[config.mk]
export PLATFORM = ihp-sg13g2
export DESIGN_NAME = axi4s_upsizer_flat
export DESIGN_NICKNAME = d
export VERILOG_FILES = /design/src/rtl/axi4s_upsizer_if.sv /design/src/rtl/axi4s_upsizer.sv /design/src/flat_wrapper.sv
export SDC_FILE = /design/constraint.sdc
export NUM_CORES = 1
export LEC_CHECK = 0
export ABC_AREA = 1
export BUFFER_PORTS_ARGS = -buffer_cell sg13g2_buf_2
export CORE_MARGIN = 20
export CORE_UTILIZATION = 36
export DETAILED_ROUTE_END_ITERATION = 12
export PLACE_DENSITY_LB_ADDON = 0.25
export SLEW_MARGIN = 20
export SYNTH_ARGS = -nofsm -noshare
export SYNTH_HDL_FRONTEND = slang
export SYNTH_SLANG_ARGS = --single-unit
[constraint.sdc]
create_clock -name clk -period 8.8 [get_ports clk]
set_input_delay 2.64 -clock clk [delete_from_list [all_inputs] [get_ports clk]]
set_output_delay 2.64 -clock clk [all_outputs]
set_load 0.02 [all_outputs]
[src/rtl/axi4s_upsizer_if.sv]
// AXI4-Stream signal bundle used on both sides of axi4s_upsizer.
// src drives the stream, dst consumes it and returns tready.
interface axi4_stream_if #(
  parameter int unsigned DATA_W = 64,
  parameter int unsigned ID_W   = 4,
  parameter int unsigned DEST_W = 4,
  parameter int unsigned USER_W = 4
);
  logic                tvalid;
  logic                tready;
  logic [DATA_W-1:0]   tdata;
  logic [DATA_W/8-1:0] tkeep;
  logic [DATA_W/8-1:0] tstrb;
  logic                tlast;
  logic [ID_W-1:0]     tid;
  logic [DEST_W-1:0]   tdest;
  logic [USER_W-1:0]   tuser;

  modport src (
    output tvalid, tdata, tkeep, tstrb, tlast, tid, tdest, tuser,
    input  tready
  );

  modport dst (
    input  tvalid, tdata, tkeep, tstrb, tlast, tid, tdest, tuser,
    output tready
  );
endinterface

[src/rtl/axi4s_upsizer.sv]
// 64-bit to 256-bit AXI4-Stream upsizer with zero-padded early close and 16-lane output parity.
// Optional input parity checker enabled by defining AXI4S_UPSIZER_PARITY_CHECK_EN.
module axi4s_upsizer #(
  parameter int unsigned SRC_DATA_WIDTH = 64,
  parameter int unsigned DST_DATA_WIDTH = 256
) (
  input  logic       clk,
  input  logic       rst,
  axi4_stream_if.dst axis4_t2,
  axi4_stream_if.src axis4_t1,
  output logic       parity_err
);
  localparam int unsigned Ratio    = DST_DATA_WIDTH / SRC_DATA_WIDTH;
  localparam int unsigned SlotW    = $clog2(Ratio);
  localparam int unsigned SrcKeep  = SRC_DATA_WIDTH / 8;
  localparam int unsigned DstKeep  = DST_DATA_WIDTH / 8;
  localparam int unsigned SrcLanes = SRC_DATA_WIDTH / 16;
  localparam int unsigned DstLanes = DST_DATA_WIDTH / 16;
  localparam int unsigned IdW      = 4;

  typedef enum logic {StFill, StOut} state_e;

  state_e                    r_state;
  logic [SlotW-1:0]          r_slot;
  logic [DST_DATA_WIDTH-1:0] r_data;
  logic [DstKeep-1:0]        r_keep;
  logic [DstKeep-1:0]        r_strb;
  logic [IdW-1:0]            r_tid;
  logic [IdW-1:0]            r_tdest;
  logic                      r_last;
  logic                      r_ready_en;

  logic                      w_id_mismatch;
  logic                      w_stall;
  logic                      w_in_ready;
  logic                      w_in_fire;
  logic                      w_out_valid;
  logic                      w_out_fire;
  logic                      w_close;
  logic [DST_DATA_WIDTH-1:0] w_nxt_data;
  logic [DstKeep-1:0]        w_nxt_keep;
  logic [DstKeep-1:0]        w_nxt_strb;
  logic [DstLanes-1:0]       w_out_par;

  // Handshake: a tid/tdest change mid-word stalls the input while the partial word is flushed.
  always_comb begin
    w_out_valid   = (r_state == StOut);
    w_out_fire    = w_out_valid && axis4_t1.tready;
    w_id_mismatch = (r_slot != '0) &&
                    ((axis4_t2.tid != r_tid) || (axis4_t2.tdest != r_tdest));
    w_stall       = (r_state == StFill) && axis4_t2.tvalid && w_id_mismatch;
    w_in_ready    = 1'b0;
    if (r_ready_en) begin
      if (r_state == StFill) begin
        w_in_ready = !w_stall;
      end else begin
        w_in_ready = axis4_t1.tready;
      end
    end
    w_in_fire = axis4_t2.tvalid && w_in_ready;
    w_close   = axis4_t2.tlast || (r_slot == SlotW'(Ratio - 1));
    axis4_t2.tready = w_in_ready;
  end

  // Starting a new word clears the buffer so unfilled slots read back as zero.
  always_comb begin
    w_nxt_data = (r_slot == '0) ? '0 : r_data;
    w_nxt_keep = (r_slot == '0) ? '0 : r_keep;
    w_nxt_strb = (r_slot == '0) ? '0 : r_strb;
    w_nxt_data[SRC_DATA_WIDTH*r_slot +: SRC_DATA_WIDTH] = axis4_t2.tdata;
    w_nxt_keep[SrcKeep*r_slot +: SrcKeep]               = axis4_t2.tkeep;
    w_nxt_strb[SrcKeep*r_slot +: SrcKeep]               = axis4_t2.tstrb;
  end

  always_ff @(posedge clk or posedge rst) begin
    if (rst) begin
      r_state    <= StFill;
      r_slot     <= '0;
      r_data     <= '0;
      r_keep     <= '0;
      r_strb     <= '0;
      r_tid      <= '0;
      r_tdest    <= '0;
      r_last     <= 1'b0;
      r_ready_en <= 1'b0;
    end else begin
      r_ready_en <= 1'b1;
      if (w_in_fire) begin
        r_data <= w_nxt_data;
        r_keep <= w_nxt_keep;
        r_strb <= w_nxt_strb;
        if (r_slot == '0) begin
          r_tid   <= axis4_t2.tid;
          r_tdest <= axis4_t2.tdest;
        end
        // In StOut an accepted beat always lands in slot 0 of the next word.
        if (w_close) begin
          r_state <= StOut;
          r_last  <= axis4_t2.tlast;
          r_slot  <= '0;
        end else begin
          r_state <= StFill;
          r_slot  <= r_slot + 1'b1;
        end
      end else if (w_out_fire) begin
        r_state <= StFill;
        r_slot  <= '0;
      end else if (w_stall) begin
        r_state <= StOut;
        r_last  <= 1'b0;
        r_slot  <= '0;
      end
    end
  end

  always_comb begin
    for (int i = 0; i < DstLanes; i++) begin
      w_out_par[i] = ^r_data[16*i +: 16];
    end
    axis4_t1.tvalid = w_out_valid;
    axis4_t1.tdata  = w_out_valid ? r_data    : '0;
    axis4_t1.tkeep  = w_out_valid ? r_keep    : '0;
    axis4_t1.tstrb  = w_out_valid ? r_strb    : '0;
    axis4_t1.tlast  = w_out_valid && r_last;
    axis4_t1.tid    = w_out_valid ? r_tid     : '0;
    axis4_t1.tdest  = w_out_valid ? r_tdest   : '0;
    axis4_t1.tuser  = w_out_valid ? w_out_par : '0;
  end

`ifdef AXI4S_UPSIZER_PARITY_CHECK_EN
  logic [SrcLanes-1:0] w_in_par;
  logic                r_parity_err;

  always_comb begin
    for (int i = 0; i < SrcLanes; i++) begin
      w_in_par[i] = ^axis4_t2.tdata[16*i +: 16];
    end
  end

  // Sticky until reset; data is forwarded untouched regardless.
  always_ff @(posedge clk or posedge rst) begin
    if (rst) begin
      r_parity_err <= 1'b0;
    end else if (w_in_fire && (w_in_par != axis4_t2.tuser)) begin
      r_parity_err <= 1'b1;
      $error("axi4s_upsizer: input parity mismatch tuser=%h computed=%h",
             axis4_t2.tuser, w_in_par);
    end
  end

  assign parity_err = r_parity_err;
`else
  assign parity_err = 1'b0;
`endif
endmodule

[src/flat_wrapper.sv]
// flat-port wrapper written by rule: the top's interface ports become plain ports
module axi4s_upsizer_flat 
#(
  parameter int unsigned SRC_DATA_WIDTH = 64,
  parameter int unsigned DST_DATA_WIDTH = 256
)
  (clk, rst, parity_err, axis4_t2_tvalid, axis4_t2_tdata, axis4_t2_tkeep, axis4_t2_tstrb, axis4_t2_tlast, axis4_t2_tid, axis4_t2_tdest, axis4_t2_tuser, axis4_t2_tready, axis4_t1_tvalid, axis4_t1_tdata, axis4_t1_tkeep, axis4_t1_tstrb, axis4_t1_tlast, axis4_t1_tid, axis4_t1_tdest, axis4_t1_tuser, axis4_t1_tready);
  axi4_stream_if #(.DATA_W(64), .ID_W(4), .DEST_W(4), .USER_W(4)) axis4_t2_i ();
  axi4_stream_if #(.DATA_W(256), .ID_W(4), .DEST_W(4), .USER_W(16)) axis4_t1_i ();
  input  logic clk;
  input  logic rst;
  output logic parity_err;
  input wire logic [$bits(axis4_t2_i.tvalid)-1:0] axis4_t2_tvalid;
  input wire logic [$bits(axis4_t2_i.tdata)-1:0] axis4_t2_tdata;
  input wire logic [$bits(axis4_t2_i.tkeep)-1:0] axis4_t2_tkeep;
  input wire logic [$bits(axis4_t2_i.tstrb)-1:0] axis4_t2_tstrb;
  input wire logic [$bits(axis4_t2_i.tlast)-1:0] axis4_t2_tlast;
  input wire logic [$bits(axis4_t2_i.tid)-1:0] axis4_t2_tid;
  input wire logic [$bits(axis4_t2_i.tdest)-1:0] axis4_t2_tdest;
  input wire logic [$bits(axis4_t2_i.tuser)-1:0] axis4_t2_tuser;
  output wire logic [$bits(axis4_t2_i.tready)-1:0] axis4_t2_tready;
  output wire logic [$bits(axis4_t1_i.tvalid)-1:0] axis4_t1_tvalid;
  output wire logic [$bits(axis4_t1_i.tdata)-1:0] axis4_t1_tdata;
  output wire logic [$bits(axis4_t1_i.tkeep)-1:0] axis4_t1_tkeep;
  output wire logic [$bits(axis4_t1_i.tstrb)-1:0] axis4_t1_tstrb;
  output wire logic [$bits(axis4_t1_i.tlast)-1:0] axis4_t1_tlast;
  output wire logic [$bits(axis4_t1_i.tid)-1:0] axis4_t1_tid;
  output wire logic [$bits(axis4_t1_i.tdest)-1:0] axis4_t1_tdest;
  output wire logic [$bits(axis4_t1_i.tuser)-1:0] axis4_t1_tuser;
  input wire logic [$bits(axis4_t1_i.tready)-1:0] axis4_t1_tready;
  assign axis4_t2_i.tvalid = axis4_t2_tvalid;
  assign axis4_t2_i.tdata = axis4_t2_tdata;
  assign axis4_t2_i.tkeep = axis4_t2_tkeep;
  assign axis4_t2_i.tstrb = axis4_t2_tstrb;
  assign axis4_t2_i.tlast = axis4_t2_tlast;
  assign axis4_t2_i.tid = axis4_t2_tid;
  assign axis4_t2_i.tdest = axis4_t2_tdest;
  assign axis4_t2_i.tuser = axis4_t2_tuser;
  assign axis4_t2_tready = axis4_t2_i.tready;
  assign axis4_t1_tvalid = axis4_t1_i.tvalid;
  assign axis4_t1_tdata = axis4_t1_i.tdata;
  assign axis4_t1_tkeep = axis4_t1_i.tkeep;
  assign axis4_t1_tstrb = axis4_t1_i.tstrb;
  assign axis4_t1_tlast = axis4_t1_i.tlast;
  assign axis4_t1_tid = axis4_t1_i.tid;
  assign axis4_t1_tdest = axis4_t1_i.tdest;
  assign axis4_t1_tuser = axis4_t1_i.tuser;
  assign axis4_t1_i.tready = axis4_t1_tready;
  axi4s_upsizer #(.SRC_DATA_WIDTH(SRC_DATA_WIDTH), .DST_DATA_WIDTH(DST_DATA_WIDTH)) u_core (.clk(clk), .rst(rst), .axis4_t2(axis4_t2_i), .axis4_t1(axis4_t1_i), .parity_err(parity_err));
endmodule
[ihp-sg13g2_excerpts/config.mk]
# Some lines of ihp-sg13g2/config.mk
# The design's config.mk overrides what is set with ?=.
export DONT_USE_CELLS += \
sg13g2_lgcp_1 \
sg13g2_sighold \
sg13g2_slgcp_1 \
sg13g2_dfrbp_2
export MIN_ROUTING_LAYER    ?= Metal2
export MAX_ROUTING_LAYER    ?= Metal5
[ihp-sg13g2_excerpts/tech.lef]
# Some lines of ihp-sg13g2/lef/sg13g2_tech.lef
LAYER Metal1
  TYPE ROUTING ;
  DIRECTION HORIZONTAL ;
  PITCH 0.42 ;
  WIDTH 0.16 ;
END Metal1
LAYER Metal2
  TYPE ROUTING ;
  DIRECTION VERTICAL ;
  PITCH 0.48 ;
  WIDTH 0.20 ;
END Metal2
LAYER Metal3
  TYPE ROUTING ;
  DIRECTION HORIZONTAL ;
  PITCH 0.42 ;
  WIDTH 0.20 ;
END Metal3
LAYER Metal4
  TYPE ROUTING ;
  DIRECTION VERTICAL ;
  PITCH 0.48 ;
  WIDTH 0.20 ;
END Metal4
LAYER Metal5
  TYPE ROUTING ;
  DIRECTION HORIZONTAL ;
  PITCH 0.42 ;
  WIDTH 0.20 ;
END Metal5
# Some lines of ihp-sg13g2/lef/sg13g2_stdcell.lef
SITE CoreSite
  CLASS CORE ;
  SIZE 0.48 BY 3.78 ;
END CoreSite
[ihp-sg13g2_excerpts/setRC.tcl]
# Some lines of ihp-sg13g2/setRC.tcl
# kohm/um and pF/um, for estimates until the routed wires are extracted.
set_layer_rc -layer Metal2 -resistance 2.53519E-03 -capacitance 1.69121E-04
set_layer_rc -layer Metal3 -resistance 1.54329E-03 -capacitance 1.82832E-04
set_layer_rc -layer Metal4 -resistance 6.31424E-04 -capacitance 1.66454E-04
set_layer_rc -layer Metal5 -resistance 6.84051E-04 -capacitance 8.57431E-05
set_wire_rc -signal -resistance 2.07259E-03 -capacitance 1.73072E-04
set_wire_rc -clock -resistance 2.48603E-03 -capacitance 1.44812E-04
[ihp-sg13g2_excerpts/cells.lib]
/* Parts of the Liberty data used for synthesis and timing (excerpt, values as in the source).
   Cells: for some kinds of gate, the type with the most total area after synthesis of the first
   run. It also covers part of the worst setup path after synthesis of the first run. Some of that
   path's arcs have their delay table, with only the index points near the path's slews and loads.
   Further tables are examples, with their first few index points only. Other cells, attributes and
   tables are omitted. */
/* ihp-sg13g2/lib/sg13g2_stdcell_typ_1p20V_25C.lib */
library (sg13g2_stdcell_typ_1p20V_25C) {
  delay_model : table_lookup;
  capacitive_load_unit (1,pf);
  leakage_power_unit : "1pW";
  time_unit : "1ns";
  voltage_unit : "1V";
  input_threshold_pct_fall : 50;
  input_threshold_pct_rise : 50;
  nom_temperature : 25;
  nom_voltage : 1.2;
  output_threshold_pct_fall : 50;
  output_threshold_pct_rise : 50;
  slew_lower_threshold_pct_fall : 20;
  slew_lower_threshold_pct_rise : 20;
  slew_upper_threshold_pct_fall : 80;
  slew_upper_threshold_pct_rise : 80;
  operating_conditions (sg13g2_stdcell_typ_1p20V_25C) {
    process : 1;
    temperature : 25;
    voltage : 1.2;
  }
  power_lut_template (POWER_7x7ds1) {
    variable_1 : input_transition_time;
    variable_2 : total_output_net_capacitance;
  }
  lu_table_template (TIMING_DELAY_7x7ds1) {
    variable_1 : input_net_transition;
    variable_2 : total_output_net_capacitance;
  }
  power_lut_template (passive_POWER_7x1ds1) {
    variable_1 : input_transition_time;
  }
  cell (sg13g2_and3_2) {
    area : 12.7008;
    pin (X) {
      direction : "output";
      function : "(A*B*C)";
      max_capacitance : 0.6;
      timing () {
        related_pin : "B";
        timing_sense : positive_unate;
        timing_type : combinational;
        cell_rise (TIMING_DELAY_7x7ds1) {
          index_1 ("0.0966, 0.174");
          index_2 ("0.001, 0.0468");
          values ( \
            "0.153584, 0.242931", \
            "0.179479, 0.270298" \
          );
        }
      }
    }
    pin (A) {
      direction : "input";
      capacitance : 0.00255446;
    }
    pin (B) {
      direction : "input";
      capacitance : 0.00252396;
    }
    pin (C) {
      direction : "input";
      capacitance : 0.00252784;
    }
  }
  cell (sg13g2_buf_1) {
    area : 7.2576;
    pin (X) {
      direction : "output";
      function : "A";
      max_capacitance : 0.3;
      timing () {
        related_pin : "A";
        timing_sense : positive_unate;
        timing_type : combinational;
        cell_rise (TIMING_DELAY_7x7ds1) {
          index_1 ("0.0186, 0.0966, 0.174");
          index_2 ("0.001, 0.0234, 0.039, 0.0648");
          values ( \
            "0.0497009, 0.115315, 0.158891, 0.230819", \
            "0.0829743, 0.149228, 0.192875, 0.26469", \
            "0.103788, 0.170779, 0.214343, 0.286279" \
          );
        }
      }
    }
    pin (A) {
      direction : "input";
      capacitance : 0.00226339;
    }
  }
  cell (sg13g2_buf_4) {
    area : 14.5152;
    pin (X) {
      direction : "output";
      function : "A";
      max_capacitance : 1.2;
      timing () {
        related_pin : "A";
        timing_sense : positive_unate;
        timing_type : combinational;
        cell_rise (TIMING_DELAY_7x7ds1) {
          index_1 ("0.0186, 0.0966");
          index_2 ("0.001, 0.0936");
          values ( \
            "0.0708627, 0.146472", \
            "0.112562, 0.189354" \
          );
        }
      }
    }
    pin (A) {
      direction : "input";
      capacitance : 0.00370215;
    }
  }
  cell (sg13g2_buf_8) {
    area : 23.5872;
    cell_leakage_power : 692.69;
    pin (X) {
      direction : "output";
      function : "A";
      max_capacitance : 2.4;
    }
    pin (A) {
      direction : "input";
      capacitance : 0.00856578;
    }
  }
  cell (sg13g2_dfrbpq_1) {
    area : 48.9888;
    cell_leakage_power : 510.516;
    pin (Q) {
      direction : "output";
      function : "IQ";
      max_capacitance : 0.3;
    }
    pin (CLK) {
      direction : "input";
      capacitance : 0.00276968;
      internal_power () {
        rise_power (passive_POWER_7x1ds1) {
          index_1 ("0.0186, 0.0966");
          values ( \
            "0.0110468, 0.0106605" \
          );
        }
      }
    }
    pin (D) {
      direction : "input";
      capacitance : 0.00141962;
    }
    pin (RESET_B) {
      direction : "input";
      capacitance : 0.00508666;
    }
    ff (IQ,IQN) {
      clear : "RESET_B'";
      clocked_on : "CLK";
      next_state : "D";
    }
  }
  cell (sg13g2_inv_1) {
    area : 5.4432;
    cell_leakage_power : 63.0032;
    pin (Y) {
      direction : "output";
      function : "!(A)";
      max_capacitance : 0.3;
      timing () {
        related_pin : "A";
        timing_sense : negative_unate;
        timing_type : combinational;
        cell_fall (TIMING_DELAY_7x7ds1) {
          index_1 ("0.0186, 0.0966");
          index_2 ("0.001, 0.0234");
          values ( \
            "0.0198838, 0.0721482", \
            "0.0396842, 0.11785" \
          );
        }
      }
    }
    pin (A) {
      direction : "input";
      capacitance : 0.00286745;
    }
  }
  cell (sg13g2_nand2_1) {
    area : 7.2576;
    cell_leakage_power : 81.2456;
    pin (Y) {
      direction : "output";
      function : "!(A*B)";
      max_capacitance : 0.3;
      internal_power () {
        related_pin : "B";
        rise_power (POWER_7x7ds1) {
          index_1 ("0.0186, 0.0966");
          index_2 ("0.001, 0.0234");
          values ( \
            "0.00191815, 0.00206323", \
            "0.00176814, 0.00192937" \
          );
        }
      }
    }
    pin (A) {
      direction : "input";
      capacitance : 0.00288593;
    }
    pin (B) {
      direction : "input";
      capacitance : 0.00297812;
    }
  }
  cell (sg13g2_nand2_2) {
    area : 10.8864;
    pin (Y) {
      direction : "output";
      function : "!(A*B)";
      max_capacitance : 0.6;
      timing () {
        related_pin : "B";
        timing_sense : negative_unate;
        timing_type : combinational;
        cell_fall (TIMING_DELAY_7x7ds1) {
          index_1 ("0.0186, 0.0966");
          index_2 ("0.001, 0.0468, 0.078");
          values ( \
            "0.0335398, 0.133185, 0.199677", \
            "0.0573555, 0.170153, 0.237361" \
          );
        }
      }
    }
    pin (A) {
      direction : "input";
      capacitance : 0.00559162;
    }
    pin (B) {
      direction : "input";
      capacitance : 0.00571313;
    }
  }
  cell (sg13g2_nand3_1) {
    area : 9.072;
    pin (Y) {
      direction : "output";
      function : "!(A*B*C)";
      max_capacitance : 0.3;
      timing () {
        related_pin : "A";
        timing_sense : negative_unate;
        timing_type : combinational;
        cell_rise (TIMING_DELAY_7x7ds1) {
          index_1 ("0.0186, 0.0966");
          index_2 ("0.001, 0.0234");
          values ( \
            "0.0256186, 0.0893872", \
            "0.0492942, 0.132368" \
          );
        }
      }
    }
    pin (A) {
      direction : "input";
      capacitance : 0.00287977;
    }
    pin (B) {
      direction : "input";
      capacitance : 0.00300949;
    }
    pin (C) {
      direction : "input";
      capacitance : 0.00297917;
    }
  }
  cell (sg13g2_xnor2_1) {
    area : 14.5152;
    cell_leakage_power : 194.767;
    pin (Y) {
      direction : "output";
      function : "!(A^B)";
      max_capacitance : 0.3;
    }
    pin (A) {
      direction : "input";
      capacitance : 0.00562179;
    }
    pin (B) {
      direction : "input";
      capacitance : 0.00508831;
    }
  }
}
; ---- Cells and area after synthesis of the first run, for the excerpt's cell types
[synth_cells_by_type]
columns = cell, n, total_area_um2
row1 = dfrbpq_1, 333, 16313.3
row2 = nand2_1, 986, 7156.0
row3 = nand3_1, 333, 3021.0
row4 = xnor2_1, 188, 2728.9
row5 = inv_1, 337, 1834.4
row6 = buf_8, 34, 802.0
row7 = buf_1, 78, 566.1
row8 = buf_4, 38, 551.6
row9 = nand2_2, 12, 130.6
row10 = and3_2, 1, 12.7
row11 = other types (15), 103, 1293.6
row12 = all cells, 2443, 34410.1

; ---- Slew, load and delay along the worst setup path after synthesis of the first run
; Ideal clock, no wire load.
[synth_path_start]
path_kind = in2out
input_arrival_ns = 2.6400
[synth_path_arcs]
columns = cell, pins, edge_in_out, in_slew_ns, fanout, load_pF, arc_delay_ns
row1 = buf_1, A -> X, rise -> rise, 0.0000, 8, 0.0240, 0.1089
row2 = and3_2, B -> X, rise -> rise, 0.1060, 1, 0.0039, 0.1623
row3 = buf_4, A -> X, rise -> rise, 0.0364, 3, 0.0153, 0.0921
row4 = nand2_2, B -> Y, rise -> fall, 0.0334, 3, 0.0082, 0.0542
row5 = nand3_1, A -> Y, fall -> rise, 0.0413, 2, 0.0088, 0.0565
row6 = inv_1, A -> Y, rise -> fall, 0.0611, 1, 0.0200, 0.0870
[synth_capture]
arrival_time_ns = 3.2009
required_time_ns = 6.1600
slack_ns = 2.9591

==> key figures, run 1 <==
Run status
  – Status: finished clean

Floorplan
  – FP Rows: between 80 and 90
  – Core Region: 94500 um2
  – # IOs: around 450
  – Die X-Extent: between 300 and 400 um
  – Tap Count: 0
  – Initial Util: 0.364
  – Die Area: 122000 um2
  – Chip height: 349 um

Timing
  – Setup TNS: 0 ps
  – Final setup viols: 0
  – Fin crit period: 6250 ps
  – F_max: about 160 MHz
  – Hold Slack: 286 ps
  – Final worst setup slack: 2550 ps
  – Final Skew: 9.99 ps
  – Slew @ Worst Pin: 763 ps
  – Pins over their fanout limit: 0
  – RSZ-0062 raised after global routing: false
  – Fin. Hold Viols: 0
  – Max Slew Vio Count: 0
  – Slew HR: 0.696
  – Tcrit/Tclk final: 0.710

Global route
  – Gr usage total: 0.0906
  – First-pass GRT wire length: roughly 130 mm
  – Initial antenna violation count: 0
  – Vias in the first global route: 17700
  – Largest net degree at the start of global routing: 9
  – Overflow after GRT: 0

Critical path
  – Crit path DAT: 3610 ps
  – Buffer and inverter count on the worst path: 3
  – Slowest cell on the critical path: nand2_2
  – Critical path class: primary input to output pin
  – Worst path top cell family by delay: simple AND/OR/NAND/NOR gates
  – CP cell instances: buf_2 -> xnor2_1 -> nand2_1 -> nor2_1 -> nand2_2 -> nand2_2 -> nand3_1 -> inv_1 -> buf_2
  – Crit. End Element: output pin
  – CP Max Fanout: 3
  – Crit path largest cell delay: 170 ps
  – Required time worst endpoint: roughly 6200 ps
  – CP Launch Type: primary input

Synth
  – Mapped Area: around 34000 um2
  – Synthesized flop and latch total: 333
  – Yosys cell types: 25
  – Commonest cells in the synthesized netlist: nand2_1, inv_1, dfrbpq_1, nand3_1, xnor2_1
  – Cell count after synthesis: between 2000 and 2500
  – Syn nets: 2540
  – Synth warnings: 1
  – Leading register cell type out of synthesis: dfrbpq_1
  – Sequential element share of the synthesized area: 0.474
  – Share of the synthesized area in the top cell type: 0.474
  – Synth area leader: dfrbpq_1
  – Top-count cell post-synth: nand2_1
  – Mean Syn Cell Area: 14.1 um2
  – Synth top area cells: dfrbpq_1, nand2_1, nand3_1, xnor2_1, inv_1

Routing
  – WL per Instance: 28.3 um
  – Initial DRC count: 714
  – DRC errors left: 0
  – Total Wirelength: 86.3 mm
  – Via count: roughly 16000
  – Drt via density: ~5.4
  – Routed Antenna Nets: 0
  – TritonRoute pass-1 iters: 4

Finish
  – Fraction of layout cells with a size suffix above 1: 0.169
  – Final Instance Area: 40800 um2
  – Finished Layout Cells: ~3000
  – P&R area growth vs syn: 18.7%
  – # nets final: 3141
  – # diodes: 0

CTS
  – Hold Buf Count CTS: 0
  – CTS clk-pin slew, worst paths: 20 ps
  – TritonCTS clock tree: built
  – # clock sinks: 333
  – CTS Buf Count: around 50
  – Clk Latency, worst-skew pair: 280 ps
  – CTS Buffer Depth: 3
  – Post-CTS Setup Bufs: 0
  – CTS root buf: buf_16
  – Resized Gates After CTS: 0
  – Htree depth: 3

Place
  – IO Port Bufs: 439
  – Placed insts: 2991
  – Detailed Place HPWL: 71.8 mm
  – GP Congestion: around 0.60
  – Dpl ws: 2500 ps
  – Placed inst area: 38200 um2

Job
  – Max-Cap Viols: 0

Min path
  – Min-Delay Path Class: register to register

Pwr
  – Pwr/cell area: 154 nW/um2
  – Max VDD drop: 3720 uV
  – Leak: 3550 nW
worst paths after layout:
path | slack (ps) | from | end | cells after the start
max in group asynchronous | 4350 | rst | u_core.r_data[112]$_DFFE_PP0P_ | 9
hold reg to reg | 290 | u_core.r_keep[9]$_DFFE_PP0P_ | u_core.r_keep[9]$_DFFE_PP0P_ | 2
setup / recovery | 2550 | axis4_t2_tdest[1] | axis4_t2_tready | 9
hold / removal | 290 | u_core.r_keep[9]$_DFFE_PP0P_ | u_core.r_keep[9]$_DFFE_PP0P_ | 2
min in group asynchronous | 2590 | rst | u_core.r_tdest[0]$_DFFE_PP0P_ | 2
setup reg to reg | 6010 | u_core.r_tid[2]$_DFFE_PP0P_ | u_core.r_keep[30]$_DFFE_PP0P_ | 17
sequential cells by signal (all words and copies together) (netlist names):
name	flops
u_core.axis4_t1.tvalid	1
u_core.r_data	256
u_core.r_keep	32
u_core.r_last	1
u_core.r_ready_en	1
u_core.r_slot	2
u_core.r_strb	32
u_core.r_tdest	4
u_core.r_tid	4
cell type report:
cell class              count  area [um2]
fillers                  5944       53700
flip-flops and latches    333       16300
multi-input cells        1614       14200
repair buffers            704        5910
clock buffers              58        2610
inverters                 338        1850
tie cells                   2        14.5
logic make-up after synthesis:
kind of cell              share of synthesized area
AOI/OAI and AO/OA                           0.00944
xor gates and xnor gates                     0.0979
buffers and inverters                         0.114
DFF                                           0.474
other                                      0.000422
and+or+nand+nor                               0.304
power breakdown:
part | switching, mW | internal, mW | total (mW)
Clock | 0.472 | 0.949 | 1.42
Sequential | 0.258 | 2.64 | 2.90
Combinational | 1.21 | 0.739 | 1.95
Total | 1.94 | 4.33 | 6.27
layer usage:
metal   part of all wire  track usage  wire (um)  up-vias
Metal1                 -            -          -     8819
Metal2              0.50        0.204      42900     7507
Metal3              0.49        0.162      42400      168
Metal4             0.012            0       1010        0
Metal5                 0            0          0        -
placed cells by master (no fill, tap or decap), types with 12 or more instances in the layout:
cell type,instances
o21ai_1,17
nand2_1,986
buf_16,57
buf_1,265
inv_1,337
nand3_1,333
xor2_1,44
nand2_2,12
buf_2,439
dfrbpq_1,333
xnor2_1,188
a21oi_1,16
tightest hold or removal path: cells and delay by family, from the launching register on:
family	cells	cell delay, ps
simple gates	2	80
flops	1	170
per-stage QoR:
step / power [mW] / utilization
2_1_floorplan: 4.26 / -
3_3_place_gp: 4.85 / 0.405
3_5_place_dp: 4.88 / 0.405
4_1_cts: 6.31 / 0.432
5_1_grt: 6.60 / 0.432
6_report: 6.27 / 0.432
(Power assumes the default switching activity.)
==> run 2, diff against run 1 <==
==> constraint.sdc (replaced) <==
create_clock -name clk -period 5.6 [get_ports clk]
set_input_delay 1.68 -clock clk [delete_from_list [all_inputs] [get_ports clk]]
set_output_delay 1.68 -clock clk [all_outputs]
set_load 0.02 [all_outputs]
==> run 2 against run 1 <==
Effect of this change:
- combinational power rose by 57%
- via count rose by 1.1%
- hold slack got worse by 3.4 ps
- die area did not move
- critical endpoint unchanged
- critical path type unchanged
- total power rose by 57%
- global-route usage rose by 0.059 points
- non-clock buffer count rose by 2
- clock-buffer cell count did not move
- largest cell class unchanged
- sequential power rose by 57%
- worst setup slack got worse by 1300 ps
- clock skew rose by 0.65 ps
- register-to-register slack got worse by 2800 ps
==> key figures, run 2 (same netlist as run 1, synthesis figures left out) <==
Routing
  – TritonRoute pass-1 iters: 5 (+1)
  – WL per Instance: 28.6 um (+1.2%)
  – Total Wirelength: 87.4 mm (+1.3%)
  – Via count: 16700 (+1.1%)
  – DRC errors left: 0 (unchanged)
  – Routed Antenna Nets: 0 (unchanged)
  – Initial DRC count: 659 (-7.7%)
  – Drt via density: 5.46 (+1.0%)

Timing
  – Max Slew Vio Count: 0 (unchanged)
  – Slew @ Worst Pin: 874 ps (+111 ps)
  – Final setup viols: 0 (unchanged)
  – Fin crit period: about 4300 ps
  – RSZ-0062 raised after global routing: false
  – Slew HR: 0.651 (-0.0442)
  – Fin. Hold Viols: 0 (unchanged)
  – Final Skew: 10.6 ps (+0.647 ps)
  – Pins over their fanout limit: 0 (unchanged)
  – Tcrit/Tclk final: 0.771
  – Setup TNS: 0 ps (unchanged)
  – F_max: 232 MHz

CTS
  – CTS Buffer Depth: 3 (unchanged)
  – Resized Gates After CTS: 0 (unchanged)
  – Clk Latency, worst-skew pair: 280 ps (about the same)
  – TritonCTS clock tree: built
  – CTS clk-pin slew, worst paths: 20 ps (about the same)
  – Htree depth: 3 (unchanged)
  – # clock sinks: 333 (unchanged)
  – CTS root buf: buf_16
  – Post-CTS Setup Bufs: 0 (unchanged)
  – CTS Buf Count: 51 (unchanged)
  – Hold Buf Count CTS: 0 (unchanged)

Critical path
  – Crit path DAT: 2640 ps (-970 ps)
  – Worst path top cell family by delay: simple AND/OR/NAND/NOR gates
  – CP cell instances: buf_2 -> xnor2_1 -> nand2_1 -> nor2_1 -> nand2_2 -> nand2_2 -> nand3_1 -> inv_1 -> buf_2
  – Critical path class: primary input to output pin
  – Required time worst endpoint: 3920 ps (-2240 ps)
  – Crit. End Element: output pin
  – CP Max Fanout: 3 (unchanged)
  – CP Launch Type: primary input
  – Buffer and inverter count on the worst path: 3 (unchanged)
  – Crit path largest cell delay: 160 ps (about the same)
  – Slowest cell on the critical path: nor2_1

Finish
  – # nets final: 3143 (+0.064%)
  – # diodes: 0 (unchanged)
  – Max reg flops: 256 (unchanged)
  – Fillers: 6005 (+1.0%)
  – Most flop-heavy register: u_core.r_data
  – Fraction of layout cells with a size suffix above 1: 0.170 (+0.00120)
  – Finished Layout Cells: 3051 (+0.066%)
  – Most frequent cells in the layout: nand2_1, buf_2, inv_1
  – Most common cell after layout, fill and taps aside: nand2_1
  – Top flop regs: u_core.r_data x256, u_core.r_keep x32, u_core.r_strb x32
  – P&R area growth vs syn: 18.8% (about the same)

Place
  – GP Congestion: 0.588 (-1.3%)
  – Detailed Place HPWL: 71.7 mm (-0.15%)
  – Placed insts: 2993 (+0.067%)
  – IO Port Bufs: 439 (unchanged)

Global route
  – First-pass GRT wire length: 130 mm (+0.29%)
  – Grt peak-use layer: Metal2
  – Largest net degree at the start of global routing: 9 (unchanged)
  – Initial antenna violation count: 0 (unchanged)
  – Routing usage on Metal4: 0.000589 (+0.000589)
  – Gr usage total: 0.0912 (+0.000593)
  – GR Layer Usage Metal2: 0.205 (+0.00111)
  – Vias in the first global route: 17700 (+0.20%)
  – GR Util Metal3: 0.162 (+0.000772)
  – Overflow after GRT: 0 (unchanged)

Run status
  – Status: finished clean

Pwr
  – Combinational Power Share: 0.311 (about the same)
  – Leak: 3530 nW (-0.47%)
  – P_int: 6.81 mW (+57%)
  – Reg power frac: 0.462 (about the same)
  – Max VDD drop: 14400 uV (+290%)
  – Clock Power Share: 0.227 (about the same)
  – P_sw: 3.05 mW (+57%)
  – Switching power share of the total: 0.309 (about the same)
  – Pwr/cell area: 241 nW/um2 (+57%)

Floorplan
  – Chip height: 349 um (unchanged)
  – FP Rows: 81 (unchanged)
  – Die X-Extent: 349 um (unchanged)
  – Tap Count: 0 (unchanged)
  – Die Area: 122000 um2 (unchanged)
  – Initial Util: 0.364 (unchanged)
  – Core Region: 94500 um2 (unchanged)
  – # IOs: 445 (unchanged)

Job
  – Max-Cap Viols: 0 (unchanged)

Min path
  – Min-Delay Path Class: register to register
[run 2: cell count changes in the layout (fill, tap and decap cells not counted)]
cell,change
buf_1,-1
buf_2,+3
inv_1,-1
inv_2,+1
[run 2: power groups by stage]
stage,sequential (mW),clock (mW),combinational (mW)
floorplan,4.45,0,2.21
global placement,4.57,0,3.05
detailed placement,4.58,0,3.10
CTS,4.56,2.26,3.12
global route,4.62,2.35,3.43
finish,4.55,2.24,3.07
[run 2: final cells by class]
class | instances | area [um2] | share of cell area
flip-flops and latches | 333 | 16300 | 0.399
multi-input cells | 1614 | 14200 | 0.346
repair buffers | 706 | 5930 | 0.145
tie cells | 2 | 14.5 | 0.000355
inverters | 338 | 1850 | 0.0452
clock buffers | 58 | 2610 | 0.0638
[run 2: worst paths after layout]
check | to | depth (start not counted) | from | slack (ps)
worst min register to register | u_core.r_keep[29]$_DFFE_PP0P_ | 2 | u_core.r_keep[29]$_DFFE_PP0P_ | 280
worst max-delay path | axis4_t2_tready | 9 | axis4_t2_tdest[1] | 1280
worst max register to register | u_core.r_data[187]$_DFFE_PP0P_ | 11 | u_core.r_tdest[1]$_DFFE_PP0P_ | 3190
min in group asynchronous | u_core.r_tid[2]$_DFFE_PP0P_ | 2 | rst | 1690
max in group asynchronous | u_core.r_data[98]$_DFFE_PP0P_ | 7 | rst | 2630
worst min-delay path | u_core.r_keep[29]$_DFFE_PP0P_ | 2 | u_core.r_keep[29]$_DFFE_PP0P_ | 280
[run 2: per-layer routing]
metal	routed length (um)	vias up
Metal4	1290	0
Metal3	43100	200
Metal5	0	-
Metal2	43000	7639
Metal1	-	8831
[run 2: tightest hold or removal path, cell delays in order (launching register included)]
cell and delay, ps:
dfrbpq_1 170, nand2_1 40, nand2_1 40
[run 2: through the flow]
| step | hold WS, ps | power, mW | util | cell area, um2 | setup slack [ps] |
|---|---|---|---|---|---|
| finish | 283 | 9.87 | 0.432 | 40900 | 1280 |
| global route | 299 | 10.4 | 0.432 | 40900 | 1150 |
| CTS | 286 | 9.94 | 0.432 | 40900 | 1230 |
| detailed placement | 278 | 7.68 | 0.405 | 38300 | 1230 |
| global placement | 274 | 7.63 | 0.405 | 38300 | 1210 |
| floorplan | 265 | 6.66 | - | 34400 | 881 |
==> run 3, diff against run 2 <==
==> constraint.sdc (replaced) <==
create_clock -name clk -period 4.1 [get_ports clk]
set_input_delay 1.23 -clock clk [delete_from_list [all_inputs] [get_ports clk]]
set_output_delay 1.23 -clock clk [all_outputs]
set_load 0.02 [all_outputs]
==> run 3 against run 2 <==
Effect of this change:
- sequential cell count unchanged
- clock-buffer cell count is the same
- cell area rose by 0.36%
- non-clock buffer count grew 10
- sequential share of layout area fell by 0.14 points
- critical path depth unchanged
- combinational power grew 37%
- hold slack improved by 2.2 ps
- worst setup slack lost 620 ps
- first-iteration DRC count down 2.1%
- via count is 0.10% lower
- wire length increased by 0.22%
==> key figures, run 3 (same netlist as run 1, synthesis figures left out) <==
Finish
  – FF/Latch Area: 16300 um2 (unchanged)
  – Footprint of the multi-input gates: 14200 um2 (unchanged)
  – Fillers: 5948 (-0.95%)
  – Fraction of layout cells with a size suffix above 1: 0.173 (+0.00304)
  – Final core utilization: 0.434 (+0.00154)
  – P&R area growth vs syn: 19.2%
  – Max reg flops: 256 (unchanged)
  – Most frequent cells in the layout: nand2_1, buf_2, inv_1
  – Most flop-heavy register: u_core.r_data
  – Top flop regs: u_core.r_data x256, u_core.r_keep x32, u_core.r_strb x32
  – # nets final: 3153 (+0.32%)
  – Most common cell after layout, fill and taps aside: nand2_1
  – # diodes: 0 (unchanged)
  – Finished Layout Cells: 3061 (+0.33%)

Timing
  – Fin crit period: 3440 ps
  – F_max: 291 MHz
  – Slew HR: 0.748 (+0.0963)
  – Max Slew Vio Count: 0 (unchanged)
  – Final worst setup slack: 659 ps (-621 ps)
  – Setup TNS: 0 ps (unchanged)
  – Tcrit/Tclk final: 0.839
  – Fin. Hold Viols: 0 (unchanged)
  – Final Skew: 7.69 ps (-2.94 ps)
  – RSZ-0062 raised after global routing: false
  – Slew @ Worst Pin: 633 ps (-242 ps)
  – Hold Slack: 285 ps (+2.15 ps)
  – Pins over their fanout limit: 0 (unchanged)
  – Final setup viols: 0 (unchanged)

Place
  – IO Port Bufs: 439 (unchanged)
  – Placed insts: 3003 (+0.33%)
  – Detailed Place HPWL: 72.4 mm (+0.94%)
  – Dpl ws: 677 ps (-556 ps)
  – GP Congestion: 0.592 (+0.56%)

Global route
  – GR Layer Usage Metal2: 0.203 (-0.00256)
  – Gr usage total: 0.0911 (about the same)
  – Overflow after GRT: 0 (unchanged)
  – Grt peak-use layer: Metal2
  – First-pass GRT wire length: 130 mm (about the same)
  – Initial antenna violation count: 0 (unchanged)
  – Vias in the first global route: 17600 (-0.45%)
  – GR Util Metal3: 0.164 (+0.00127)
  – Routing usage on Metal4: 0.00125 (+0.000658)
  – Largest net degree at the start of global routing: 9 (unchanged)

Floorplan
  – Die X-Extent: 349 um (unchanged)
  – Die Area: 122000 um2 (unchanged)
  – Chip height: 349 um (unchanged)
  – Tap Count: 0 (unchanged)
  – Initial Util: 0.364 (unchanged)
  – Core Region: 94500 um2 (unchanged)
  – # IOs: 445 (unchanged)
  – FP Rows: 81 (unchanged)

Critical path
  – Worst reg2reg endpoint: u_core.r_data[252]$_DFFE_PP0P_
  – Worst Setup SP: axis4_t2_tid[3]
  – CP Launch Type: primary input
  – Required time worst endpoint: 2870 ps (-1050 ps)
  – Flop-to-flop setup slack: 1940 ps (-1250 ps)
  – CP Max Fanout: 3 (unchanged)
  – Buffer and inverter count on the worst path: 3 (unchanged)
  – R2R depth: 14 (+3)
  – Worst path top cell family by delay: simple AND/OR/NAND/NOR gates
  – Capture point of the worst path: axis4_t2_tready
  – Crit path largest cell delay: 150 ps (about the same)
  – Levels on crit path: 9 (unchanged)
  – Crit path DAT: 2210 ps (-430 ps)
  – Slowest cell on the critical path: nand2_2
  – CP cell instances: buf_2 -> xnor2_1 -> nand2_1 -> nor2_1 -> nand2_2 -> nand2_2 -> nand3_1 -> inv_1 -> buf_2
  – Critical path class: primary input to output pin
  – Worst r2r src: u_core.r_tid[3]$_DFFE_PP0P_
  – Crit. End Element: output pin

Run status
  – Status: finished clean

Routing
  – Routed Antenna Nets: 0 (unchanged)
  – WL per Instance: 28.6 um (-0.10%)
  – Via count: 16700 (-0.10%)
  – Initial DRC count: 645 (-2.1%)
  – DRC errors left: 0 (unchanged)
  – Drt via density: 5.44 (-0.43%)
  – TritonRoute pass-1 iters: 4 (-1)
  – Total Wirelength: 87.6 mm (+0.22%)

Job
  – Max-Cap Viols: 0 (unchanged)

Pwr
  – Clock Power Share: 0.226 (about the same)
  – Max VDD drop: 35600 uV (+150%)
  – Switching power share of the total: 0.309 (-0.000329)
  – Combinational Power Share: 0.312 (about the same)
  – P_sw: 4.17 mW (+37%)
  – Reg power frac: 0.462 (about the same)
  – Pwr/cell area: 329 nW/um2 (+36%)
  – Leak: 3540 nW (+0.27%)
  – P_int: 9.32 mW (+37%)

CTS
  – Resized Gates After CTS: 0 (unchanged)
  – CTS Buf Count: 51 (unchanged)
  – # clock sinks: 333 (unchanged)
  – Post-CTS Setup Bufs: 0 (unchanged)
  – Htree depth: 3 (unchanged)
  – TritonCTS clock tree: built
  – CTS Buffer Depth: 3 (unchanged)
  – Hold Buf Count CTS: 0 (unchanged)
  – CTS root buf: buf_16
  – CTS clk-pin slew, worst paths: 20 ps (about the same)
  – Clk Latency, worst-skew pair: 280 ps (about the same)

Min path
  – Hold path cells: 2 (unchanged)
  – Min-Delay Path Class: register to register
-- run 3: cell types whose count changed in the layout (fill, tap and decap cells not counted) --
cell / before / now
buf_1: 264 / 263
buf_2: 442 / 449
buf_4: 0 / 1
buf_8: 1 / 4
inv_2: 1 / 0
inv_4: 1 / 2
-- run 3: metrics by stage --
stage	instance area (um2)	power, mW
after CTS	41000	13.6
final	41000	13.5
after global routing	41000	14.2
after detailed placement	38400	10.5
after global placement	38400	10.5
after floorplan	34400	9.07
-- run 3: per-layer routing --
| layer | up-vias | wire, um | share of wire |
|---|---|---|---|
| Metal1 | 8856 | - | - |
| Metal3 | 205 | 43300 | 0.49 |
| Metal5 | - | 0 | 0 |
| Metal4 | 0 | 1300 | 0.015 |
| Metal2 | 7592 | 43000 | 0.49 |
-- run 3: final cells by class --
class / count / share of cell area
inverters: 338 / 0.0451
clock buffers: 58 / 0.0636
repair buffers: 716 / 0.148
multi-input cells: 1614 / 0.345
flip-flops and latches: 333 / 0.398
tie cells: 2 / 0.000354
-- run 3: how the worst min path moves through the flow --
stage / slack (ps) / startpoint / to
after floorplan: 260 / u_core.r_strb[0]$_DFFE_PP0P_ / u_core.r_strb[0]$_DFFE_PP0P_
after global placement: 280 / u_core.r_keep[26]$_DFFE_PP0P_ / u_core.r_keep[26]$_DFFE_PP0P_
after detailed placement: 280 / u_core.r_keep[8]$_DFFE_PP0P_ / u_core.r_keep[8]$_DFFE_PP0P_
after CTS: 290 / u_core.r_keep[8]$_DFFE_PP0P_ / u_core.r_keep[8]$_DFFE_PP0P_
after global routing: 290 / u_core.r_keep[8]$_DFFE_PP0P_ / u_core.r_keep[8]$_DFFE_PP0P_
final: 290 / u_core.r_keep[26]$_DFFE_PP0P_ / u_core.r_keep[26]$_DFFE_PP0P_
-- run 3: worst min-delay path, delay by kind of cell (launching register included) --
family | cells | cell delay (ps)
DFF | 1 | 170
and+or+nand+nor | 2 | 80
-- run 3: power by group through the flow --
stage	Combinational, mW	Sequential, mW	Clock [mW]
after floorplan	3.02	6.06	0
after global placement	4.21	6.26	0
after detailed placement	4.26	6.27	0
after CTS	4.28	6.24	3.07
after global routing	4.70	6.32	3.18
final	4.21	6.23	3.05
